**config.mk**
```make
export PLATFORM = asap7
export DESIGN_NAME = mod_counter
export DESIGN_NICKNAME = d
export VERILOG_FILES = /design/src/rtl/mod_counter.sv
export SDC_FILE = /design/constraint.sdc
export NUM_CORES = 1
export LEC_CHECK = 0
export BUFFER_PORTS_ARGS = -buffer_cell BUFx4_ASAP7_75t_R
export CAP_MARGIN = 20
export CORE_MARGIN = 2
export CORE_UTILIZATION = 52
export CORNER = BC
export CTS_CLUSTER_SIZE = 25
export DETAILED_ROUTE_END_ITERATION = 10
export PLACE_DENSITY = 0.85
export SLEW_MARGIN = 20
export SYNTH_ARGS = -nofsm -noshare
export SYNTH_HDL_FRONTEND = slang
export SYNTH_SLANG_ARGS = --single-unit
```
**constraint.sdc**
```tcl
# times in ps, capacitances in fF
create_clock -name clk -period 225 [get_ports clk]
set_input_delay 11.25 -clock clk [delete_from_list [all_inputs] [get_ports clk]]
set_output_delay 11.25 -clock clk [all_outputs]
set_load 1 [all_outputs]
```
**src/rtl/mod_counter.sv**
```systemverilog
// mod_counter: modulo up/down event counter with prescaler, load/clear,
// wrap or saturate at the bounds, terminal-count pulse and sticky overflow.
module mod_counter #(
  parameter int unsigned     WIDTH    = 8,
  parameter longint unsigned MAX_VAL  = (64'd1 << WIDTH) - 64'd1,
  parameter int unsigned     PRESCALE = 1,
  parameter bit              SATURATE = 1'b0
) (
  input  logic             clk,
  input  logic             reset,
  input  logic             enable,
  input  logic             clear,
  input  logic             load,
  input  logic [WIDTH-1:0] load_val,
  input  logic             dir,
  input  logic             ovf_clr,
  output logic [WIDTH-1:0] out,
  output logic             tc,
  output logic             ovf
);

  localparam int unsigned EXT_W = WIDTH + 1;
  localparam int unsigned PSC_W = (PRESCALE > 1) ? $clog2(PRESCALE) : 1;

  localparam logic [EXT_W-1:0] MAX_EXT  = EXT_W'(MAX_VAL);
  localparam logic [WIDTH-1:0] MAX_W    = WIDTH'(MAX_VAL);
  localparam logic [PSC_W-1:0] PSC_LAST = PSC_W'(PRESCALE - 1);

  logic [PSC_W-1:0] psc;
  logic [PSC_W-1:0] psc_nxt;
  logic [WIDTH-1:0] out_nxt;
  logic             tc_nxt;
  logic             ovf_nxt;
  logic             ovf_set;
  logic             step;
  logic [EXT_W-1:0] out_ext;
  logic [EXT_W-1:0] load_ext;

  // Compare at WIDTH+1 bits so MAX_VAL at the top of the range behaves.
  assign out_ext  = {1'b0, out};
  assign load_ext = {1'b0, load_val};

  // Next-state: clear > load > step > hold; reset is applied in the register.
  always_comb begin
    out_nxt = out;
    psc_nxt = psc;
    tc_nxt  = 1'b0;
    ovf_set = 1'b0;
    step    = 1'b0;

    if (clear) begin
      out_nxt = '0;
      psc_nxt = '0;
    end else if (load) begin
      out_nxt = (load_ext > MAX_EXT) ? MAX_W : load_val;
      psc_nxt = '0;
    end else if (enable) begin
      if (psc == PSC_LAST) begin
        psc_nxt = '0;
        step    = 1'b1;
      end else begin
        psc_nxt = psc + PSC_W'(1);
      end
    end

    if (step) begin
      if (dir) begin
        if (out_ext < MAX_EXT) begin
          out_nxt = out + WIDTH'(1);
        end else begin
          ovf_set = 1'b1;
          if (!SATURATE) begin
            out_nxt = '0;
            tc_nxt  = 1'b1;
          end
        end
      end else begin
        if (out_ext != '0) begin
          out_nxt = out - WIDTH'(1);
        end else begin
          ovf_set = 1'b1;
          if (!SATURATE) begin
            out_nxt = MAX_W;
            tc_nxt  = 1'b1;
          end
        end
      end
    end

    // A new overflow event outranks a simultaneous clear request.
    if (ovf_set) begin
      ovf_nxt = 1'b1;
    end else if (ovf_clr) begin
      ovf_nxt = 1'b0;
    end else begin
      ovf_nxt = ovf;
    end
  end

  // State and output registers with synchronous reset.
  always_ff @(posedge clk) begin
    if (reset) begin
      out <= '0;
      psc <= '0;
      tc  <= 1'b0;
      ovf <= 1'b0;
    end else begin
      out <= out_nxt;
      psc <= psc_nxt;
      tc  <= tc_nxt;
      ovf <= ovf_nxt;
    end
  end

endmodule

```
==> results of run 1 <==
## worst register-to-register path, stage by stage, from the launching register on
cell and delay, ps:
DFFHQNx1_ASAP7_75t_R 55, AND4x1_ASAP7_75t_R 30, AND5x1_ASAP7_75t_R 34, OA21x2_ASAP7_75t_R 20, XNOR2x1_ASAP7_75t_R 15, AO32x2_ASAP7_75t_R 22
## through the flow
stage / power, uW / utilization / std cells
after floorplan: 118 / - / 96
after global placement: 134 / 0.711 / 148
after detailed placement: 134 / 0.711 / 148
after CTS: 172 / 0.722 / 151
after global routing: 177 / 0.726 / 152
final: 172 / 0.726 / 152
## cell usage in the layout (no fill, tap or decap)
master,instances
BUFx4_ASAP7_75t_R,24
AO221x1_ASAP7_75t_R,1
DFFHQNx1_ASAP7_75t_R,10
XNOR2x2_ASAP7_75t_R,5
XNOR2x1_ASAP7_75t_R,2
INVx2_ASAP7_75t_R,2
NOR2x1_ASAP7_75t_R,6
OR4x1_ASAP7_75t_R,5
OR3x1_ASAP7_75t_R,5
AND2x2_ASAP7_75t_R,5
NAND3x1_ASAP7_75t_R,1
AO32x2_ASAP7_75t_R,1
BUFx3_ASAP7_75t_R,2
AO32x1_ASAP7_75t_R,4
NAND2x1_ASAP7_75t_R,2
AOI21x1_ASAP7_75t_R,2
OAI21x1_ASAP7_75t_R,1
OA211x2_ASAP7_75t_R,2
OA21x2_ASAP7_75t_R,6
BUFx2_ASAP7_75t_R,4
AND4x1_ASAP7_75t_R,2
OR4x2_ASAP7_75t_R,1
AND5x1_ASAP7_75t_R,3
AO21x1_ASAP7_75t_R,4
AO21x2_ASAP7_75t_R,1
AND3x1_ASAP7_75t_R,5
INVx1_ASAP7_75t_R,14
## worst paths after layout
kind	startpoint	end	slack, ps	cells past startpoint
worst max-delay path	out[2]	out[7]	43	5
worst min-delay path	load_val[6]	out[6]	3	2
worst max register to register	out[2]	out[7]	43	5
worst min register to register	ovf	ovf	52	2
## area by class of cell
cell class                 count  area (um^2)
multi-input combinational     64         6.90
fill                         126         5.44
clock buffer                   3        0.219
sequential                    10         2.92
tap                           32        0.933
inverter                      16        0.729
timing repair buffer          27         2.70
## logic make-up after synthesis
family / synth area share
XOR/XNOR: 0.103
buffers and inverters: 0.125
AND/OR/NAND/NOR: 0.299
flip-flops: 0.260
AO/OA/AOI/OAI: 0.213
## report_power, final
group / total [uW] / internal (uW) / switching [uW] / leakage, uW
Combinational: 57.2 / 34.3 / 23.0 / 0.00763
Clock: 39.8 / 18.0 / 21.8 / 0.000130
Sequential: 75.3 / 70.9 / 4.39 / 0.00164
Total: 172 / 123 / 49.2 / 0.00940
## per-layer routing
metal	global-route usage	vias to the layer above
M7	0	-
M6	0	0
M5	0.0157	0
M4	0.0252	17
M3	0.0816	62
M2	0.0773	504
M1	-	382
## state kept, by name, summed over array words and instances (netlist names)
name and flops:
tc 1, ovf 1, out 8
## what timing repair did
action	CTS	global route
gates resized for setup	0	0
hold endpoints to repair	0	1
hold buffers	0	1
==> reports/summary.txt, run 1 <==
Count of standard-cell rows: 16
# nets final: 137
Cell types occupying the most area after synthesis: DFFHQNx1_ASAP7_75t_R (26%), XNOR2x2_ASAP7_75t_R (7.2%), INVx1_ASAP7_75t_R (5.5%), OA21x2_ASAP7_75t_R (5.5%), NOR2x1_ASAP7_75t_R (4.7%)
Proportion of layout cells with a drive suffix above 1: 0.442
Layout Skew: 1.58 ps
CTS Sinks: 10
Clock latency at the later pin of the worst-skew pair: 28 ps
Net count of the mapped netlist: 111
Fraction of the cycle the final worst path needs: 0.809
Portion of synthesized cell area occupied by the leading cell type: 0.260
Worst rel slew slack: 0.848
Unrepaired setup endpoints after global routing: no
Critical Path Slowest Stage Cell: DFFHQNx1_ASAP7_75t_R
Detailed placer's ending HPWL: 221 um
Number of setup violations in the final report: 0
Critical Path RT: 247 ps
Routability-driven placement congestion ratio: 0.510
Total Negative Setup Slacks: 0 ps
Part of the Yosys area used for sequential elements: 0.260
Postcts setup bufs: 0
Die outline width: 8.64 um
DIE HEIGHT: 8.64 um
Drt total wl: 255 um
Final number of hold-violating endpoints: 0
Register bit total from synthesis: 10
Synthesized instance count: 96
Starting density of the core: 0.565
Post-synthesis average cell area: 0.117 um^2
Leading area contributor after synthesis: DFFHQNx1_ASAP7_75t_R
Worst setup slack after layout: 42.9 ps
Number of buffers added by the clock tree synthesis step: 3
Total inserted antenna cells: 0
Worst Hold Class: input pin to register
Top Metal Used: M5
Dominant register cell in the synthesized netlist: DFFHQNx1_ASAP7_75t_R
Vias in the first global route: 873
Worst path cell trace: AND4x1, AND5x1, OA21x2, XNOR2x1, AO32x2
Synth Cell Area: 11.2 um^2
Status: finished, final reports clean
Post-place instance area: 14.1 um^2
Placeable Area: 19.8 um^2
Worst Path Class, Setup: register to register
Area of the die: 74.7 um^2
M3 WL: 126 um
Pin count of the biggest net entering global routing: 10
Top-count cell post-synth: INVx1_ASAP7_75t_R
DRT M2 WL: 83 um
Post-Layout Inst Area: 14.4 um^2
Antenna-violating nets left: 0
Slowest stage delay, CP: 55 ps
Critical path endpoint category: register
Pre-CTS setup slack: 38.9 ps
Clock root buffer: BUFx2_ASAP7_75t_R
Final period demand of the worst path: 182 ps
Gr ovfl total: 0
First-pass detailed-route iteration total: 4
M4 wire length: 33 um
Post-detailed-route wirelength per cell: 1.68 um
DRC viols: 0
Transition time of the tightest slew-check pin: 48.6 ps
Vias: 965
Port buffer count: 24
Kind of launch point of the worst setup path: register
Tightest hold margin: 2.62 ps
Number of violations of the max-capacitance limit: 0
Worst-case vdd ir drop: 0.00396 V
First-pass GRT wire length: 403 um
CTS tree: built
Library cells used by synthesis: 27
Count of buffer and inverter cells on the critical path: 0
Leakage power: 0.00940 uW
Clock Path Buffers: 2
Overall Global Routing Usage: 0.0410
Fmax achieved: 5.49 GHz
CTS H-tree lvls: 1
Violation count after the first detailed-route iteration: 44
Endpoint arrival time on the critical path: 204 ps
CP delay by family, top: simple AND/OR/NAND/NOR gates
Commonest cells in the netlist: INVx1_ASAP7_75t_R (14), DFFHQNx1_ASAP7_75t_R (10), NOR2x1_ASAP7_75t_R (6), OA21x2_ASAP7_75t_R (6)
Total count of max-transition violations in the final report: 0
Routed vias/inst: 6.35
Number of top-level pins: 25
Area added between synthesis and finish: 28.3%
YS warnings: 1
Power per Cell Area: 12000 nW/um^2
Critical path peak fanout: 7
Clock transition at the registers of the reported paths: 14 ps
Ys async rst share: 0
Note: power is estimated with default switching activity, not from simulation.
==> run 2: changes to the inputs <==
==> constraint.sdc (replaced) <==
# times in ps, capacitances in fF
create_clock -name clk -period 175 [get_ports clk]
set_input_delay 8.75 -clock clk [delete_from_list [all_inputs] [get_ports clk]]
set_output_delay 8.75 -clock clk [all_outputs]
set_load 1 [all_outputs]
==> run 2 against run 1 <==
Power increased by 42%. Critical path depth unchanged. Die area unchanged. Final cell count increased by 5.3%. Count of clock-buffer cells in the layout increased by 1. Wire length increased by 5.9%. Via count increased by 4.1%. Combinational power increased by 38%. Hold slack got worse by 0.14 ps.
==> reports/summary.txt, run 2 (synthesis results as in run 1) <==
CTS H-tree lvls: 1
Transition time of the tightest slew-check pin: 49.9 ps
Source of the critical timing path: out[3]
Unrepaired setup endpoints after global routing: no
Worst rel slew slack: 0.844
Reg-to-Reg End: out[7]
Power per Cell Area: 16200 nW/um^2
Total count of max-transition violations in the final report: 0
Number of setup violations in the final report: 0
Leakage power: 0.0102 uW
Detailed placer's ending HPWL: 222 um
Largest register by flop count: out
Pin count of the biggest net entering global routing: 10
Highest-count cells in the layout ignoring fill and taps: BUFx4_ASAP7_75t_R (24), INVx1_ASAP7_75t_R (14), DFFHQNx1_ASAP7_75t_R (10)
First-pass GRT wire length: 430 um
Overall Global Routing Usage: 0.0444
Final Total Pwr: 245 uW
M3 WL: 125 um
Startpoint of the worst register-to-register path: out[3]
Die outline width: 8.64 um
Number of top-level pins: 25
Worst Path Class, Setup: register to register
Area of the die: 74.7 um^2
Antenna-violating nets left: 0
DIE HEIGHT: 8.64 um
Worst Hold Class: input pin to register
Total Negative Setup Slacks: 0 ps
Proportion of layout cells with a drive suffix above 1: 0.477
Routed vias/inst: 6.28
Slowest stage delay, CP: 48 ps
Violation count after the first detailed-route iteration: 34
Fmax achieved: 5.91 GHz
Critical path endpoint category: register
Final number of hold-violating endpoints: 0
Clock transition at the registers of the reported paths: 16 ps
CP endpoint: out[7]
Number of violations of the max-capacitance limit: 0
Layout Skew: 1.71 ps
DRT M2 WL: 89 um
Final period demand of the worst path: 169 ps
Clock latency at the later pin of the worst-skew pair: 30 ps
Hold Path Cell Cnt: 3
Commonest non-fill, non-tap cell in the layout: BUFx4_ASAP7_75t_R
Total inserted antenna cells: 0
Top Metal Used: M5
Starting density of the core: 0.565
Port buffer count: 24
Postcts setup bufs: 0
CTS tree: built
Resized Gates After CTS: 0
Status: finished, final reports clean
Count of standard-cell rows: 16
Number of buffers added by the clock tree synthesis step: 3
Critical Path Slowest Stage Cell: DFFHQNx1_ASAP7_75t_R
Critical Path RT: 198 ps
# hold bufs at CTS: 2
Worst path cell trace: AND4x1, AND5x1, OA21x2, XNOR2x1, AO32x2
# nets final: 144
Worst-case vdd ir drop: 0.00534 V
Placeable Area: 19.8 um^2
Gr ovfl total: 0
Endpoint arrival time on the critical path: 192 ps
CTS Sinks: 10
Number of cell instances on the worst register-to-register path: 5
Fraction of the cycle the final worst path needs: 0.966
First-pass detailed-route iteration total: 2
Clock root buffer: BUFx2_ASAP7_75t_R
Clock Path Buffers: 2
Critical path peak fanout: 4
M4 wire length: 34 um
Vias in the first global route: 962
DRC viols: 0
Kind of launch point of the worst setup path: register
Hold path startpoint: ovf_clr
Vias: 1005
Area added between synthesis and finish: 35.1%
Routability-driven placement congestion ratio: 0.508
Setup slack, reg-to-reg: 6 ps
Biggest registers after layout: out: 8 flops, ovf: 1 flops, tc: 1 flops
Drt total wl: 270 um
Flip-flop count of the largest register, all copies and words added: 8
Post-detailed-route wirelength per cell: 1.69 um
[run 2: cell types whose count changed in the layout (fill, tap and decap cells not counted), sizes merged]
| cell | change |
|---|---|
| BUF | +8 |
[run 2: worst max-delay path: cells and delay by family, from the launching register on]
family           cells  cell delay [ps]
XOR/XNOR             1               15
flip-flops           1               48
AO/OA/AOI/OAI        2               41
AND/OR/NAND/NOR      2               57
[run 2: how the worst min path moves through the flow]
stage	end	slack [ps]
2_1_floorplan	out[5]	11
3_3_place_gp	out[5]	29
3_5_place_dp	out[5]	29
4_1_cts	out[7]	0.8
5_1_grt	ovf	1
6_report	ovf	2
[run 2: report_power, final]
group,internal (uW),switching [uW],leakage (uW)
sequential,90.9,5.25,0.00164
combinational,47.7,31.4,0.00839
clock,36.7,33.2,0.000217
total,175,69.8,0.0102
[run 2: cell type report]
cell class                      count  area, um^2
Clock buffer                        4       0.335
Fill cell                         105        4.68
Inverter                           16       0.729
Multi-Input combinational cell     64        6.90
Sequential cell                    10        2.92
Tap cell                           32       0.933
Timing Repair Buffer               34        3.34
[run 2: stage by stage]
stage / hold WS (ps) / std cells / utilization / area (um^2) / setup slack (ps)
floorplan: 11.4 / 96 / - / 11.2 / 0.423
global placement: 29.0 / 153 / 0.736 / 14.6 / 3.88
detailed placement: 29.1 / 153 / 0.736 / 14.6 / 1.21
CTS: 0.825 / 159 / 0.760 / 15.1 / 6.97
global route: 1.29 / 160 / 0.764 / 15.1 / 3.29
finish: 2.48 / 160 / 0.764 / 15.1 / 5.89
[run 2: layer usage]
layer / vias to the layer above / track usage
M1: 398 / -
M2: 512 / 0.0863
M3: 76 / 0.0837
M4: 19 / 0.0193
M5: 0 / 0.0288
M6: 0 / 0
M7: - / 0
==> run 3: changes to the inputs <==
--- a/config.mk
+++ b/config.mk
@@ -5,7 +5,7 @@
 export SDC_FILE = /design/constraint.sdc
 export NUM_CORES = 1
 export LEC_CHECK = 0
-export BUFFER_PORTS_ARGS = -buffer_cell BUFx4_ASAP7_75t_R
+export BUFFER_PORTS_ARGS = -buffer_cell BUFx2_ASAP7_75t_R
 export CAP_MARGIN = 20
 export CORE_MARGIN = 2
 export CORE_UTILIZATION = 52
==> run 3 against run 2 <==
Register-to-register slack gained 2 ps. Clock skew shrank 1.0 ps. Final cell count shrank 1.3%. Via count shrank 2.8%. Utilization shrank 4.6 points. Wire length shrank 1.1%. Critical path depth grew 1. Power shrank 11%. First-iteration DRC count shrank 18%. Largest cell class unchanged.
==> reports/summary.txt, run 3 (synthesis results as in run 1) <==
Status: finished, final reports clean
Clock root buffer: BUFx2_ASAP7_75t_R
Die outline width: 8.64 um
Final number of hold-violating endpoints: 0
Number of top-level pins: 25
Endpoint arrival time on the critical path: 194 ps
Clock latency at the later pin of the worst-skew pair: 28 ps
Proportion of layout cells with a drive suffix above 1: 0.468
Internal power summed over all cells: 155 uW
Number of buffers added by the clock tree synthesis step: 3
Layout Skew: 0.659 ps
DIE HEIGHT: 8.64 um
Fraction of the cycle the final worst path needs: 0.957
Routability-driven placement congestion ratio: 0.501
Vias: 977
Postcts setup bufs: 0
Vias in the first global route: 936
Transition time of the tightest slew-check pin: 50.2 ps
Fraction of power consumed by sequential logic: 0.441
Starting density of the core: 0.565
Detailed placer's ending HPWL: 231 um
Filler cell count in the final layout: 123
Final Total Pwr: 218 uW
Post-detailed-route wirelength per cell: 1.69 um
Number of setup violations in the final report: 0
Gr ovfl total: 0
First-pass detailed-route iteration total: 3
Area of the die: 74.7 um^2
Violation count after the first detailed-route iteration: 28
Port buffer count: 24
CTS H-tree lvls: 1
CTS tree: built
Worst rel slew slack: 0.843
Worst Hold Class: input pin to register
Total count of max-transition violations in the final report: 0
Clock Path Buffers: 2
Worst Path Class, Setup: register to register
First-pass GRT wire length: 442 um
DRC viols: 0
Count of standard-cell rows: 16
Switching share of power: 0.289
Part of the total power dissipated in the clock network: 0.228
Proportion of power drawn by combinational gates: 0.332
Total inserted antenna cells: 0
Total Negative Setup Slacks: 0 ps
CTS Sinks: 10
Area taken by multi-input logic gates: 6.90 um^2
Area added between synthesis and finish: 27.0%
Antenna-violating nets left: 0
Pin count of the biggest net entering global routing: 10
Highest-count cells in the layout ignoring fill and taps: BUFx2_ASAP7_75t_R (30), INVx1_ASAP7_75t_R (14), DFFHQNx1_ASAP7_75t_R (10), OA21x2_ASAP7_75t_R (6), NOR2x1_ASAP7_75t_R (6)
Routed vias/inst: 6.18
Switching pwr: 62.9 uW
Critical path endpoint category: register
Commonest non-fill, non-tap cell in the layout: BUFx2_ASAP7_75t_R
Kind of launch point of the worst setup path: register
Biggest registers after layout: out: 8 flops, ovf: 1 flops, tc: 1 flops
Critical Path RT: 202 ps
Number of violations of the max-capacitance limit: 0
Fmax achieved: 5.97 GHz
Flip-flop count of the largest register, all copies and words added: 8
Clock transition at the registers of the reported paths: 14 ps
Critical path peak fanout: 6
# nets final: 143
Overall Global Routing Usage: 0.0452
Unrepaired setup endpoints after global routing: no
Drt total wl: 267 um
Power per Cell Area: 15300 nW/um^2
Final period demand of the worst path: 168 ps
Largest register by flop count: out
Register Area: 2.92 um^2
Placeable Area: 19.8 um^2
Worst-case vdd ir drop: 0.00497 V
Leakage power: 0.00924 uW
==> run 3: cell types whose count changed in the layout (fill, tap and decap cells not counted), sizes merged <==
cell | before | now
BUF | 38 | 36
==> run 3: path summary, 6_finish.rpt <==
kind              startpoint      to  slack [ps]  depth (start not counted)
setup reg to reg      out[0]  out[6]           7                          6
hold reg to reg          ovf     ovf          53                          2
hold / removal       ovf_clr     ovf         0.6                          3
setup / recovery      out[0]  out[6]           7                          6
==> run 3: layout make-up <==
type,instances,area share
flip-flops and latches,10,0.205
multi-input cells,64,0.484
well taps,32,0.0655
repair buffers,33,0.179
clock buffers,3,0.0154
inverters,16,0.0512
==> run 3: stage by stage <==
step,util,cells,setup slack [ps],instance area (um^2),hold WS [ps]
final,0.718,158,7.49,14.2,0.647
after global placement,0.696,152,4.67,13.8,23.2
after detailed placement,0.696,152,2.48,13.8,23.3
after global routing,0.718,158,4.37,14.2,0.0223
after floorplan,-,96,0.423,11.2,11.4
after CTS,0.718,158,6.67,14.2,0.118
==> run 3: repair_timing <==
action,CTS,global route
resized for setup,0,0
hold endpoints to repair,3,0
hold buffers,3,0
==> run 3: routing by layer <==
metal,wire (um),track usage,up-vias
M1,-,-,395
M2,86,0.0819,492
M3,132,0.0938,72
M4,31,0.0225,18
M5,16,0.0212,0
M6,0,0,0
M7,0,0,-
==> run 3: power groups by stage <==
stage | combinational [uW] | clock [uW] | sequential [uW]
detailed placement | 70.7 | 0 | 98.6
finish | 72.3 | 49.5 | 95.9
CTS | 72.3 | 49.5 | 95.9
global route | 75.3 | 51.8 | 96.1
global placement | 69.6 | 0 | 98.5
floorplan | 55.1 | 0 | 97.1
==> run 3: critical path, stage by stage (launching register included) <==
cell and delay [ps]:
DFFHQNx1_ASAP7_75t_R 41, BUFx3_ASAP7_75t_R 22, NOR2x1_ASAP7_75t_R 10, AND5x1_ASAP7_75t_R 30
OA21x2_ASAP7_75t_R 17, XNOR2x2_ASAP7_75t_R 24, AO32x1_ASAP7_75t_R 21
